<file path="src/rtl/regfile_bist_if.sv">
// Write/read bus between regfile_bist (master) and the 2R1W regfile (slave).
// Master drives the write port and both read addresses; the slave returns both read data words.
interface regfile_bist_if #(
   parameter int ADDR_W = 6,
   parameter int DATA_W = 16
);
   logic              wr_en;
   logic [ADDR_W-1:0] wr_addr;
   logic [DATA_W-1:0] wr_data;
   logic [ADDR_W-1:0] rd_addr_0;
   logic [ADDR_W-1:0] rd_addr_1;
   logic [DATA_W-1:0] rd_data_0;
   logic [DATA_W-1:0] rd_data_1;

   modport master (
      output wr_en, wr_addr, wr_data, rd_addr_0, rd_addr_1,
      input  rd_data_0, rd_data_1
   );

   modport slave (
      input  wr_en, wr_addr, wr_data, rd_addr_0, rd_addr_1,
      output rd_data_0, rd_data_1
   );
endinterface

</file>
<file path="src/rtl/regfile_bist.sv">
// Regfile BIST: writes addr*PATTERN_MULT to every entry, reads all back on both ports, reports pass/fail.
// Latency: done at 129+RD_LAT cycles after start (two passes with REGFILE_BIST_INV_PASS_EN: 2*(128+RD_LAT)+1).
// Backpressure: none; start is ignored while busy. REGFILE_BIST_INV_PASS_EN adds an inverted-data pass.
module regfile_bist #(
   parameter int                ADDR_W       = 6,
   parameter int                DATA_W       = 16,
   parameter logic [DATA_W-1:0] PATTERN_MULT = 16'h2408,
   parameter int                RD_LAT       = 1
) (
   input  logic              clk,
   input  logic              rst_n,
   input  logic              start,
   output logic              busy,
   output logic              done,
   output logic              pass,
   output logic [7:0]        fail_count,
   output logic [ADDR_W-1:0] fail_addr,
   output logic              fail_port,
   regfile_bist_if.master    rf
);

   typedef enum logic [2:0] {IDLE, WRITE, READ, DRAIN, DONE} state_t;

   localparam logic [ADDR_W-1:0] LAST_ADDR = '1;

   state_t            state_q, state_d;
   logic [ADDR_W-1:0] cnt_q, cnt_d;
   logic              inv_q, inv_d;
   logic              accept;

   logic              wr_en_d, issue_d, busy_d, done_d;
   logic [ADDR_W-1:0] wr_addr_d, rd_addr_0_d, rd_addr_1_d;
   logic [DATA_W-1:0] wr_data_d;

   logic [RD_LAT:0]   pipe_vld;
   logic [RD_LAT:0]   pipe_inv;
   logic [ADDR_W-1:0] pipe_addr [RD_LAT+1];

   logic              cmp_vld, mis0, mis1;
   logic [ADDR_W-1:0] cmp_addr_0, cmp_addr_1;
   logic [8:0]        fail_sum;
   logic [7:0]        fail_cnt_d;
   logic [ADDR_W-1:0] fail_addr_d;
   logic              fail_port_d;

   function automatic logic [DATA_W-1:0] pattern(input logic [ADDR_W-1:0] a, input logic inv);
      logic [DATA_W-1:0] p;
      p = DATA_W'(a) * PATTERN_MULT;
      return inv ? ~p : p;
   endfunction

   assign accept = start && (state_q == IDLE || state_q == DONE);

   always_ff @(posedge clk or negedge rst_n) begin
      if (!rst_n) begin
         state_q <= IDLE;
         cnt_q   <= '0;
      end else begin
         state_q <= state_d;
         cnt_q   <= cnt_d;
      end
   end

`ifdef REGFILE_BIST_INV_PASS_EN
   always_ff @(posedge clk or negedge rst_n) begin
      if (!rst_n) inv_q <= 1'b0;
      else        inv_q <= inv_d;
   end
`else
   assign inv_q = 1'b0;
`endif

   // Counters wrap naturally, so each phase is entered with cnt already at 0.
   always_comb begin
      state_d = state_q;
      cnt_d   = cnt_q;
`ifdef REGFILE_BIST_INV_PASS_EN
      inv_d   = inv_q;
`endif
      case (state_q)
         IDLE, DONE: begin
            if (accept) begin
               state_d = WRITE;
               cnt_d   = '0;
`ifdef REGFILE_BIST_INV_PASS_EN
               inv_d   = 1'b0;
`endif
            end
         end
         WRITE: begin
            cnt_d = cnt_q + 1'b1;
            if (cnt_q == LAST_ADDR) state_d = READ;
         end
         READ: begin
            cnt_d = cnt_q + 1'b1;
            if (cnt_q == LAST_ADDR) state_d = DRAIN;
         end
         DRAIN: begin
            cnt_d = cnt_q + 1'b1;
`ifdef REGFILE_BIST_INV_PASS_EN
            // Second pass overlaps the last compare of the first; pipe_inv keeps them apart.
            if (!inv_q && cnt_q == ADDR_W'(RD_LAT - 1)) begin
               state_d = WRITE;
               cnt_d   = '0;
               inv_d   = 1'b1;
            end else
`endif
            if (cnt_q == ADDR_W'(RD_LAT)) state_d = DONE;
         end
         default: state_d = IDLE;
      endcase
   end

`ifndef REGFILE_BIST_INV_PASS_EN
   assign inv_d = 1'b0;
`endif

   always_comb begin
      wr_en_d     = (state_d == WRITE);
      wr_addr_d   = wr_en_d ? cnt_d : '0;
      wr_data_d   = wr_en_d ? pattern(cnt_d, inv_d) : '0;
      issue_d     = (state_d == READ);
      rd_addr_1_d = issue_d ? cnt_d : '0;
      rd_addr_0_d = issue_d ? cnt_d - 1'b1 : '0;
      busy_d      = (state_d == WRITE) || (state_d == READ) || (state_d == DRAIN);
      done_d      = (state_d == DONE);
   end

   assign cmp_vld    = pipe_vld[RD_LAT];
   assign cmp_addr_1 = pipe_addr[RD_LAT];
   assign cmp_addr_0 = cmp_addr_1 - 1'b1;
   assign mis0       = cmp_vld && (rf.rd_data_0 != pattern(cmp_addr_0, pipe_inv[RD_LAT]));
   assign mis1       = cmp_vld && (rf.rd_data_1 != pattern(cmp_addr_1, pipe_inv[RD_LAT]));
   assign fail_sum   = {1'b0, fail_count} + {8'd0, mis0} + {8'd0, mis1};

   always_comb begin
      fail_cnt_d  = fail_count;
      fail_addr_d = fail_addr;
      fail_port_d = fail_port;
      if (accept) begin
         fail_cnt_d  = '0;
         fail_addr_d = '0;
         fail_port_d = 1'b0;
      end else begin
         // fail_count never returns to zero once set, so zero means no failure captured yet.
         if (fail_count == 8'd0) begin
            if (mis0) begin
               fail_addr_d = cmp_addr_0;
               fail_port_d = 1'b0;
            end else if (mis1) begin
               fail_addr_d = cmp_addr_1;
               fail_port_d = 1'b1;
            end
         end
         fail_cnt_d = fail_sum[8] ? 8'hFF : fail_sum[7:0];
      end
   end

   always_ff @(posedge clk or negedge rst_n) begin
      if (!rst_n) begin
         rf.wr_en     <= 1'b0;
         rf.wr_addr   <= '0;
         rf.wr_data   <= '0;
         rf.rd_addr_0 <= '0;
         rf.rd_addr_1 <= '0;
         busy         <= 1'b0;
         done         <= 1'b0;
         pass         <= 1'b0;
         fail_count   <= '0;
         fail_addr    <= '0;
         fail_port    <= 1'b0;
         pipe_vld     <= '0;
         pipe_inv     <= '0;
         for (int i = 0; i <= RD_LAT; i++) pipe_addr[i] <= '0;
      end else begin
         rf.wr_en     <= wr_en_d;
         rf.wr_addr   <= wr_addr_d;
         rf.wr_data   <= wr_data_d;
         rf.rd_addr_0 <= rd_addr_0_d;
         rf.rd_addr_1 <= rd_addr_1_d;
         busy         <= busy_d;
         done         <= done_d;
         pass         <= done_d && (fail_cnt_d == 8'd0);
         fail_count   <= fail_cnt_d;
         fail_addr    <= fail_addr_d;
         fail_port    <= fail_port_d;
         pipe_vld     <= {pipe_vld[RD_LAT-1:0], issue_d};
         pipe_inv     <= {pipe_inv[RD_LAT-1:0], inv_d};
         pipe_addr[0] <= cnt_d;
         for (int i = 1; i <= RD_LAT; i++) pipe_addr[i] <= pipe_addr[i-1];
      end
   end

endmodule
</file>
<file path="src/flat_wrapper.sv">
// flat-port wrapper written by rule: the top's interface ports become plain ports
module regfile_bist_flat 
#(
   parameter int                ADDR_W       = 6,
   parameter int                DATA_W       = 16,
   parameter logic [DATA_W-1:0] PATTERN_MULT = 16'h2408,
   parameter int                RD_LAT       = 1
)
  (clk, rst_n, start, busy, done, pass, fail_count, fail_addr, fail_port, rf_wr_en, rf_wr_addr, rf_wr_data, rf_rd_addr_0, rf_rd_addr_1, rf_rd_data_0, rf_rd_data_1);
  regfile_bist_if #(.ADDR_W(ADDR_W), .DATA_W(DATA_W)) rf_i ();
  input  logic clk;
  input  logic rst_n;
  input  logic start;
  output logic busy;
  output logic done;
  output logic pass;
  output logic [7:0] fail_count;
  output logic [ADDR_W-1:0] fail_addr;
  output logic fail_port;
  output wire logic [$bits(rf_i.wr_en)-1:0] rf_wr_en;
  output wire logic [$bits(rf_i.wr_addr)-1:0] rf_wr_addr;
  output wire logic [$bits(rf_i.wr_data)-1:0] rf_wr_data;
  output wire logic [$bits(rf_i.rd_addr_0)-1:0] rf_rd_addr_0;
  output wire logic [$bits(rf_i.rd_addr_1)-1:0] rf_rd_addr_1;
  input wire logic [$bits(rf_i.rd_data_0)-1:0] rf_rd_data_0;
  input wire logic [$bits(rf_i.rd_data_1)-1:0] rf_rd_data_1;
  assign rf_wr_en = rf_i.wr_en;
  assign rf_wr_addr = rf_i.wr_addr;
  assign rf_wr_data = rf_i.wr_data;
  assign rf_rd_addr_0 = rf_i.rd_addr_0;
  assign rf_rd_addr_1 = rf_i.rd_addr_1;
  assign rf_i.rd_data_0 = rf_rd_data_0;
  assign rf_i.rd_data_1 = rf_rd_data_1;
  regfile_bist #(.ADDR_W(ADDR_W), .DATA_W(DATA_W), .PATTERN_MULT(PATTERN_MULT), .RD_LAT(RD_LAT)) u_core (.clk(clk), .rst_n(rst_n), .start(start), .busy(busy), .done(done), .pass(pass), .fail_count(fail_count), .fail_addr(fail_addr), .fail_port(fail_port), .rf(rf_i));
endmodule
</file>
<file path="config.mk">
export PLATFORM = asap7
export DESIGN_NAME = regfile_bist_flat
export DESIGN_NICKNAME = d
export VERILOG_FILES = /design/src/rtl/regfile_bist_if.sv /design/src/rtl/regfile_bist.sv /design/src/flat_wrapper.sv
export SDC_FILE = /design/constraint.sdc
export NUM_CORES = 1
export LEC_CHECK = 0
export BUFFER_PORTS_ARGS = -buffer_cell BUFx2_ASAP7_75t_R
export CAP_MARGIN = 20
export CORE_MARGIN = 0.75
export CORE_UTILIZATION = 45
export CORNER = TC
export DETAILED_ROUTE_END_ITERATION = 7
export GPL_TIMING_DRIVEN = 0
export HOLD_SLACK_MARGIN = 8.0
export PLACE_DENSITY = 0.67
export SLEW_MARGIN = 40
export SYNTH_ARGS = -nofsm -noshare
export SYNTH_HDL_FRONTEND = slang
export SYNTH_SLANG_ARGS = --single-unit
export TNS_END_PERCENT = 50
</file>
<file path="constraint.sdc">
# times in ps, capacitances in fF
create_clock -name clk -period 1600 [get_ports clk]
set_input_delay 320 -clock clk [delete_from_list [all_inputs] [get_ports clk]]
set_output_delay 320 -clock clk [all_outputs]
set_load 0.5 [all_outputs]
</file>
==> run_results.csv, run 1 <==
group,metric,value,unit
cts,clk_latency,59,ps
critical_path,regToRegSetupSlack,1008,ps
cts,cts_root_buffer,"BUFx4",
critical_path,cpMaxStageDelayCell,"OR4x1",
power,p_per_area,2740,nW/um^2
floorplan,die_w,12.2,microns
place,dpl.cell_count,597,
cts,cts_made_buffers,5,
synthesis,synth_simple_gate_area_share,25.7,%
grt,grt_pass1_wl,1520,microns
critical_path,slowest_delay,55,ps
timing,tightest_slew,172,ps
synthesis,synth_seq_cells,56,
route,ant_nets,0,
worst_hold_path,min_path_cells,1,
route,route.m4.wl,79,microns
timing,slew_headroom,46.2,%
cts,cts.sinks,56,
floorplan,core.rowCount,39,
grt,grt.total_usage,7.62,%
synthesis,ys_types,40,
finish,antenna_cells,0,
finish,final_common_cell,"BUFx2",
finish,layout.nets,563,
timing,rsz0062_at_grt,"false",
power,pwr-share-clk,14.2,%
cts,cts_tree,"built",
critical_path,critPathKind,"primary input to flip-flop",
timing,fmax,1370,MHz
cts,cts_max_level,2,
timing,hold_ws,46.5,ps
grt,gr-total-overflow,0,
route,first_iter_violations,75,
synthesis,synth_xor_area_share,9.27,%
synthesis,yosysSeqAreaShare,41.4,%
finish,fillers,606,
critical_path,cp_max_fo,6,
route,m3_length,478,microns
route,via_per_inst,6.15,
timing,setup_viol,0,
route,drt-pass1-iter-count,2,
power,p_switching,0.0000667,W
critical_path,timing.rr.end,"u_core.pass",
timing,fin_tns_setup,0,ps
route,drcViolationCount,0,
power,power_frac_comb,59.9,%
power,peakVddDrop,1.15,mV
finish,stdcell_count,605,
synthesis,yosysWarnings,1,
floorplan,coreArea,112,sq um
timing,finClkSkew,3.95,ps
critical_path,end_kind,"flip-flop",
cts,clock_path_buffers,2,
critical_path,start_kind,"primary input",
place,port-buffer-count,83,
cts,ctsResizeCount,0,
power,p_sw_share,38.6,%
floorplan,die-area,148,sq um
worst_hold_path,worstHoldStart,"u_core.pipe_vld[0]",
outcome,status,"finished clean",
route,wl_per_cell,1.54,microns
route,vias,3719,
synthesis,synth_fa_ha_area_share,1.05,%
floorplan,ios,88,
timing,slew_viol_final,0,
finish,area_growth,23.2,%
synthesis,synth_area_per_cell,0.136,sq um
critical_path,worstRegToRegCells,16,
timing,period_share,45.5,%
synthesis,synth_area,51.3,sq um
critical_path,path_cells,"BUFx2 -> XOR2x2 -> XNOR2x1 -> OR3x1 -> OR4x1 -> OA31x2 -> INVx2 -> FAx1 -> INVx1 -> OR3x1 -> OR4x1 -> OR2x2 -> NOR2x1 -> OA21x2 -> OR2x2 -> NOR3x1",
power,intPower,0.000106,W
power,leakage,49.5,nW
critical_path,worst_ep_required_time,1653,ps
place,place.gp.congestion,0.535,
floorplan,dieHeight,12.2,microns
grt,grt_max_degree,57,
timing,hold_violations,0,
place,hpwl,743,microns
route,m2_length,339,microns
power,pwr-share-seq,25.9,%
finish,layout_common_cells,"BUFx2, INVx1, DFFASRHQNx1, TIEHIx1",
worst_hold_path,hp-class,"flip-flop to flip-flop",
route,drt_wl_total,933,microns
floorplan,start_util,45.8,%
timing,period_needed,728,ps
finish,drive_above_1_share,40.8,%
flow_run,drv_cap,0,
cts,path_clk_slew,30,ps
grt,grt_pass1_vias,3611,
critical_path,r2r_start,"u_core.cmp_addr_1[4]",
cts,cts_setup_buffers,0,
cts,hold_buffers,0,
critical_path,crit_arrival,781,ps
worst_hold_path,min_to,"u_core.pipe_vld[1]",
synthesis,synthCells,378,
synthesis,synth_comb_area_leader,"simple AND/OR/NAND/NOR gates",
synthesis,synth_compound_area_share,11.3,%
worst max-delay path by stage:
| stage | from | to | slack [ps] | cells past startpoint |
|---|---|---|---|---|
| 2_1_floorplan | rf_rd_data_0[6] | u_core.pass | 863 | 15 |
| 3_3_place_gp | rf_rd_data_0[6] | u_core.pass | 814 | 16 |
| 3_5_place_dp | rf_rd_data_0[6] | u_core.pass | 812 | 16 |
| 4_1_cts | rf_rd_data_0[6] | u_core.pass | 873 | 16 |
| 5_1_grt | rf_rd_data_0[6] | u_core.pass | 856 | 16 |
| 6_report | rf_rd_data_0[6] | u_core.pass | 872 | 16 |
layout make-up:
| cell class | count | area, sq um | share of cell area, % |
|---|---|---|---|
| plain buffers | 29 | 2.77 | 4.38 |
| well taps | 78 | 2.27 | 3.60 |
| tie cells | 60 | 2.62 | 4.15 |
| repair buffers | 83 | 6.07 | 9.60 |
| multi-input cells | 225 | 24.2 | 38.4 |
| clock buffers | 7 | 0.919 | 1.45 |
| clock inverters | 1 | 0.102 | 0.162 |
| flip-flops and latches | 56 | 21.2 | 33.6 |
| inverters | 66 | 2.96 | 4.68 |
state kept, by name (all words and copies together), names as in the netlist:
| name | flops |
|---|---|
| u_core.fail_count | 8 |
| u_core.pipe_vld | 2 |
| u_core.fail_port | 1 |
| u_core.cnt_q | 6 |
| u_core.pass | 1 |
| u_core.rf.wr_en | 1 |
| u_core.busy | 1 |
| u_core.rf.rd_addr_1 | 6 |
| u_core.cmp_addr_1 | 6 |
| u_core.rf.rd_addr_0 | 6 |
| u_core.state_q | 2 |
| u_core.rf.wr_data | 4 |
| u_core.done | 1 |
| u_core.fail_addr | 6 |
| u_core.rf.wr_addr | 5 |
per-layer routing:
layer / GRT usage [%] / vias to the layer above / part of all wire (%)
M1: - / 1417 / -
M3: 16.8 / 223 / 51
M6: 0 / 0 / 0
M7: 0 / - / 0
M5: 1.63 / 0 / 3.9
M4: 2.09 / 62 / 8.5
M2: 16.5 / 2017 / 36
metrics by stage:
step | cell area, sq um | utilization, % | power, W | setup WS (ps)
finish | 63.2 | 56.4 | 0.000173 | 872
CTS | 63.2 | 56.4 | 0.000174 | 873
global route | 63.2 | 56.4 | 0.000180 | 856
global placement | 62.1 | 55.5 | 0.000148 | 814
floorplan | 53.8 | - | 0.000133 | 863
detailed placement | 62.2 | 55.5 | 0.000150 | 812
kinds of logic after synthesis:
group                      after synthesis
xor gates and xnor gates                29
adders and majority gates                3
AOI/OAI and AO/OA                       55
buffers and inverters                   95
and+or+nand+nor                        138
other                                    2
DFF                                     56
critical path, delay by kind of cell:
kind	cells	cell delay (ps)
simple gates	8	238
buf+inv	3	51
fa+ha+maj	1	43
compound gates	2	72
xor+xnor	2	54
power by group through the flow:
stage	sequential [W]	clock (W)	combinational (W)
2_1_floorplan	0.0000449	0	0.0000880
3_3_place_gp	0.0000458	0	0.000103
3_5_place_dp	0.0000459	0	0.000104
4_1_cts	0.0000448	0.0000250	0.000104
5_1_grt	0.0000453	0.0000261	0.000108
6_report	0.0000448	0.0000245	0.000104
synth_stat cells (all sizes together):
cell       number  area (sq um)
AOI21           8         0.933
AND2           26          2.39
OR4             7         0.714
TIEHI           1        0.0437
NAND3           3         0.481
OA211           2         0.233
AO221           1         0.146
BUF            29          2.77
NAND2          20          1.75
AND3           17          1.49
AO32            1         0.117
FA              2         0.408
XOR2            9          1.46
OR5             5         0.583
OR2            14          1.22
XNOR2          20          3.30
MAJ             1         0.131
OA31            1         0.219
NOR3            3         0.481
OR3            24          2.10
AO21           23          2.10
TIELO           1        0.0437
NOR2           10         0.991
AND5            2         0.233
AOI22           1         0.146
AND4            7         0.729
DFFASRHQN      56          21.2
OAI21           3         0.350
OA21           15          1.53
INV            66          2.96
(Power assumes the default switching activity.)
==> run 2: changes to the inputs <==
--- a/config.mk
+++ b/config.mk
@@ -13,7 +13,7 @@
 export DETAILED_ROUTE_END_ITERATION = 7
 export GPL_TIMING_DRIVEN = 0
 export HOLD_SLACK_MARGIN = 8.0
-export PLACE_DENSITY = 0.67
+export PLACE_DENSITY = 0.7
 export SLEW_MARGIN = 40
 export SYNTH_ARGS = -nofsm -noshare
 export SYNTH_HDL_FRONTEND = slang
==> constraint.sdc (replaced) <==
# times in ps, capacitances in fF
create_clock -name clk -period 622 [get_ports clk]
set_input_delay 124.4 -clock clk [delete_from_list [all_inputs] [get_ports clk]]
set_output_delay 124.4 -clock clk [all_outputs]
set_load 0.5 [all_outputs]
==> run_results.csv, run 2 (synthesized netlist as in run 1, its figures left out) <==
group,metric,value,unit
route,first_iter_violations,72,
timing,fmax,1690,MHz
grt,grt_pass1_wl,1530,microns
floorplan,die-area,148,sq um
timing,hold_violations,0,
power,peakVddDrop,3.04,mV
floorplan,coreArea,112,sq um
finish,layout_common_cells,"BUFx2, INVx1, DFFASRHQNx1, TIEHIx1",
finish,antenna_cells,0,
critical_path,crit_arrival,644,ps
critical_path,crit_path_start,"u_core.cmp_addr_1[4]",
critical_path,path_cells,"BUFx2 -> NAND2x1 -> AOI21x1 -> OR4x1 -> XNOR2x2 -> OA31x2 -> INVx2 -> FAx1 -> INVx1 -> OR3x1 -> OR4x1 -> OR2x2 -> NOR2x1 -> OA21x2 -> OR2x2 -> NOR3x1",
critical_path,start_kind,"flip-flop",
flow_run,drv_cap,0,
grt,grt_max_degree,57,
power,p_per_area,6880,nW/um^2
floorplan,start_util,45.8,%
timing,tightest_slew,83.1,ps
finish,area_growth,24.0,%
timing,hold_ws,44.9,ps
timing,setup_ws,31.9,ps
cts,cts_max_level,2,
critical_path,slowest_delay,83,ps
finish,drive_above_1_share,41.0,%
route,drt_wl_total,923,microns
floorplan,ios,88,
critical_path,worstRegToRegCells,16,
critical_path,end_kind,"flip-flop",
cts,cts_tree,"built",
floorplan,core.rowCount,39,
timing,period_share,94.9,%
place,placedInstanceArea,62.2,sq um
place,place.gp.congestion,0.536,
timing,rsz0062_at_grt,"false",
timing,slew_headroom,74.0,%
route,wl_per_cell,1.52,microns
critical_path,critical_path.top_delay_family,"simple AND/OR/NAND/NOR gates",
finish,layout.nets,565,
route,vias,3565,
cts,clk_latency,59,ps
place,port-buffer-count,83,
timing,fin_tns_setup,0,ps
place,hpwl,737,microns
cts,cts_root_buffer,"BUFx4",
timing,setup_viol,0,
cts,ctsResizeCount,0,
critical_path,timing.rr.end,"u_core.pass",
critical_path,critPathKind,"flip-flop to flip-flop",
cts,cts_setup_buffers,0,
cts,cts.sinks,56,
critical_path,cp_max_fo,10,
critical_path,worst_ep_required_time,676,ps
cts,hold_buffers,0,
critical_path,cpMaxStageDelayCell,"DFFASRHQNx1",
timing,period_needed,590,ps
critical_path,regToRegSetupSlack,32,ps
timing,finClkSkew,4.06,ps
critical_path,cp_num_buf_inv,3,
route,drcViolationCount,0,
floorplan,die_w,12.2,microns
critical_path,crit_cells,16,
timing,slew_viol_final,0,
place,detailedPlace.worstSlack,31.5,ps
route,ant_nets,0,
grt,grt.total_usage,7.73,%
grt,gr-total-overflow,0,
route,drt-pass1-iter-count,3,
cts,path_clk_slew,29,ps
cts,cts_made_buffers,5,
floorplan,dieHeight,12.2,microns
finish,largest_register_ffs,8,
grt,grt_pass1_vias,3526,
outcome,status,"finished clean",
power,leakage,50.2,nW
worst_hold_path,hp-class,"flip-flop to flip-flop",
route,via_per_inst,5.87,
finish,final_common_cell,"BUFx2",
finish,fillers,611,
finish,top_register,"u_core.fail_count",
critical_path,r2r_start,"u_core.cmp_addr_1[4]",
finish,final_cell_area,63.6,sq um
cts,clock_path_buffers,2,
critical_path,critPathCapture,"u_core.pass",
## run 2: cell types whose count changed in the layout (fill, tap and decap cells not counted), sizes merged
cell | before | now
BUF | 119 | 121
## run 2: stage by stage
| step | power [W] | cells | util [%] |
|---|---|---|---|
| 6_report | 0.000437 | 607 | 56.8 |
| 5_1_grt | 0.000457 | 607 | 56.8 |
| 4_1_cts | 0.000439 | 605 | 56.3 |
| 3_5_place_dp | 0.000384 | 597 | 55.5 |
| 3_3_place_gp | 0.000382 | 597 | 55.5 |
| 2_1_floorplan | 0.000342 | 436 | - |
## run 2: layout make-up
cell class / instances / area [sq um] / area share, %
buffer: 29 / 2.77 / 4.36
clock buffer: 7 / 0.787 / 1.24
timing repair buffer: 85 / 6.65 / 10.5
inverter: 66 / 2.96 / 4.65
tie: 60 / 2.62 / 4.13
sequential: 56 / 21.2 / 33.4
clock inverter: 1 / 0.0729 / 0.115
multi-input combinational: 225 / 24.2 / 38.1
tap: 78 / 2.27 / 3.58
## run 2: layer usage
metal  vias to the layer above  routed length [microns]  GRT usage, %  part of all wire, %
M3                         200                      461          16.2                   50
M7                           -                        0             0                    0
M6                           0                        0             0                    0
M5                           0                       36          2.02                  3.9
M2                        1886                      332          17.4                   36
M1                        1422                        -             -                    -
M4                          57                       93          2.17                   10
## run 2: power breakdown
group          internal [W]  switching (W)   total, W
clock network     0.0000237      0.0000323  0.0000559
registers         0.0000987      0.0000163   0.000115
logic              0.000146       0.000120   0.000266
## run 2: worst min path at each step
stage / from / end / cells after the start
CTS: u_core.pipe_vld[0] / u_core.pipe_vld[1] / 1
finish: u_core.pipe_vld[0] / u_core.pipe_vld[1] / 1
global placement: u_core.pipe_vld[0] / u_core.pipe_vld[1] / 1
global route: u_core.pipe_vld[0] / u_core.pipe_vld[1] / 1
floorplan: u_core.pipe_vld[0] / u_core.pipe_vld[1] / 1
detailed placement: u_core.pipe_vld[0] / u_core.pipe_vld[1] / 1
==> run 3: changes to the inputs <==
--- a/config.mk
+++ b/config.mk
@@ -5,6 +5,7 @@
 export SDC_FILE = /design/constraint.sdc
 export NUM_CORES = 1
 export LEC_CHECK = 0
+export ABC_AREA = 1
 export BUFFER_PORTS_ARGS = -buffer_cell BUFx2_ASAP7_75t_R
 export CAP_MARGIN = 20
 export CORE_MARGIN = 0.75
@@ -13,7 +14,7 @@
 export DETAILED_ROUTE_END_ITERATION = 7
 export GPL_TIMING_DRIVEN = 0
 export HOLD_SLACK_MARGIN = 8.0
-export PLACE_DENSITY = 0.7
+export PLACE_DENSITY = 0.69
 export SLEW_MARGIN = 40
 export SYNTH_ARGS = -nofsm -noshare
 export SYNTH_HDL_FRONTEND = slang
==> run_results.csv, run 3 <==
group,metric,value,unit
worst_hold_path,min_path_cells,1,
cts,clock_path_buffers,2,
floorplan,dieHeight,12.5,microns
place,port-buffer-count,83,
finish,area_growth,21.6,%
synthesis,synth_area,54.6,sq um
finish,layout.nets,608,
cts,cts_max_level,2,
timing,slew_headroom,46.5,%
cts,path_clk_slew,30,ps
route,drt_wl_total,925,microns
place,hpwl,762,microns
synthesis,ys_top_cells_by_count,"INVx1, DFFASRHQNx1, NAND2x1",
route,first_iter_violations,42,
synthesis,yosysWarnings,1,
synthesis,synth_most_common_cell,"INVx1",
grt,grt_pass1_vias,3758,
finish,layout_common_cells,"BUFx2, INVx1, DFFASRHQNx1, TIEHIx1, NAND2x1",
critical_path,r2r_start,"u_core.cmp_addr_1[0]",
route,drcViolationCount,0,
cts,hold_buffers,0,
worst_hold_path,hp-class,"flip-flop to flip-flop",
timing,finClkSkew,3.89,ps
synthesis,synthCells,422,
timing,fin_tns_setup,0,ps
finish,drive_above_1_share,30.6,%
power,p_per_area,9370,nW/um^2
timing,fmax,1710,MHz
floorplan,die-area,157,sq um
cts,clk_latency,59,ps
critical_path,worstRegToRegCells,18,
worst_hold_path,worstHoldStart,"u_core.pipe_vld[0]",
floorplan,start_util,46.1,%
place,dpl.cell_count,643,
synthesis,synthFlopType,"DFFASRHQNx1",
synthesis,ys_types,37,
floorplan,ios,88,
worst_hold_path,min_to,"u_core.pipe_vld[1]",
synthesis,ys_top_cells_by_area,"DFFASRHQNx1, INVx1, NAND2x1",
outcome,status,"finished clean",
timing,period_share,94.0,%
route,wl_per_cell,1.42,microns
synthesis,yosysTopAreaCell,"DFFASRHQNx1",
timing,hold_violations,0,
timing,tightest_slew,171,ps
cts,cts_made_buffers,5,
finish,stdcell_count,652,
synthesis,synth_top_area_share,38.9,%
timing,setup_viol,0,
grt,grt_pass1_wl,1590,microns
synthesis,synth_seq_cells,56,
critical_path,start_kind,"flip-flop",
finish,final_common_cell,"BUFx2",
synthesis,yosysSeqAreaShare,38.9,%
finish,top_register,"u_core.fail_count",
route,ant_nets,0,
route,via_per_inst,5.76,
critical_path,regToRegSetupSlack,38,ps
synthesis,synth_area_per_cell,0.129,sq um
critical_path,crit_arrival,630,ps
grt,grt.total_usage,7.70,%
place,place.gp.congestion,0.512,
critical_path,cp_max_fo,10,
synthesis,async_flop_share,100,%
power,leakage,47.1,nW
critical_path,end_kind,"flip-flop",
timing,slew_viol_final,0,
grt,gr-total-overflow,0,
floorplan,core.rowCount,40,
power,peakVddDrop,4.39,mV
finish,fillers,655,
critical_path,timing.rr.end,"u_core.pass",
cts,cts_root_buffer,"BUFx4",
timing,period_needed,584,ps
floorplan,coreArea,118,sq um
finish,largest_register_ffs,8,
timing,setup_ws,37.5,ps
route,vias,3756,
route,drt-pass1-iter-count,3,
critical_path,worst_ep_required_time,668,ps
place,detailedPlace.worstSlack,28.3,ps
floorplan,die_w,12.5,microns
finish,antenna_cells,0,
cts,cts_tree,"built",
cts,cts.sinks,56,
grt,grt_max_degree,57,
timing,rsz0062_at_grt,"false",
flow_run,drv_cap,0,
critical_path,critPathKind,"flip-flop to flip-flop",
[run 3: logic make-up after synthesis]
kind of cell / synth area share, %
adders and majority gates: 0.748
and+or+nand+nor: 27.1
DFF: 38.9
AOI/OAI and AO/OA: 14.3
xor gates and xnor gates: 6.57
buffers and inverters: 12.3
other: 0.160
[run 3: power by group]
part           internal, W  switching (W)  total [W]  leakage (nW)
Combinational     0.000184       0.000238   0.000422          37.4
Clock            0.0000181      0.0000340  0.0000521         0.895
Sequential        0.000128      0.0000199   0.000148          8.80
[run 3: metal layers]
metal  up-vias  wire (microns)  global-route usage, %
M2        2026             331                   16.6
M7           -               0                      0
M5           0              46                   2.48
M6           0               0                      0
M1        1497               -                      -
M3         175             469                   16.2
M4          58              78                   2.42
[run 3: worst max-delay path, stage by stage, from the launching register on]
cell	delay (ps)
DFFASRHQNx1	77
BUFx12f	30
INVx1	31
NAND2x1	19
FAx1	49
XNOR2x2	34
OA211x2	28
NAND3x1	11
OAI21x1	31
FAx1	40
NAND2x1	29
OR3x1	29
NOR2x1	18
AND2x2	26
NAND2x1	17
NOR2x1	22
OA21x2	30
OR3x1	31
NOR2x1	12
[run 3: how the worst max path moves through the flow]
stage | startpoint | end | slack [ps] | cells past startpoint
2_1_floorplan | u_core.cmp_addr_1[1] | u_core.pass | 69 | 20
3_3_place_gp | u_core.cmp_addr_1[1] | u_core.pass | 30 | 21
3_5_place_dp | u_core.cmp_addr_1[1] | u_core.pass | 28 | 21
4_1_cts | u_core.cmp_addr_1[1] | u_core.pass | 23 | 21
5_1_grt | u_core.cmp_addr_1[1] | u_core.pass | 8 | 21
6_report | u_core.cmp_addr_1[0] | u_core.pass | 38 | 18
[run 3: final cells by class]
| cell class | count | area (sq um) | share of cell area (%) |
|---|---|---|---|
| buffer | 22 | 2.29 | 3.45 |
| clock buffer | 6 | 0.583 | 0.878 |
| clock inverter | 2 | 0.190 | 0.285 |
| tap | 80 | 2.33 | 3.51 |
| timing repair buffer | 84 | 6.15 | 9.26 |
| multi-input combinational | 243 | 26.6 | 40.0 |
| sequential | 56 | 21.2 | 32.0 |
| tie | 60 | 2.62 | 3.95 |
| inverter | 99 | 4.43 | 6.67 |
[run 3: repair_timing]
| item | 4_1_cts | 5_1_grt |
|---|---|---|
| setup buffers | 0 | 1 |
| gates resized for setup | 0 | 1 |
| setup endpoints to repair | 0 | 1 |
[run 3: metrics by stage]
| step | power [W] | hold WS [ps] | utilization, % | cell area, sq um |
|---|---|---|---|---|
| global placement | 0.000570 | 47.3 | 55.3 | 65.5 |
| detailed placement | 0.000574 | 47.9 | 55.4 | 65.5 |
| floorplan | 0.000508 | 46.6 | - | 57.1 |
| global route | 0.000654 | 47.7 | 56.1 | 66.4 |
| finish | 0.000623 | 46.4 | 56.1 | 66.4 |
| CTS | 0.000626 | 46.4 | 56.0 | 66.3 |
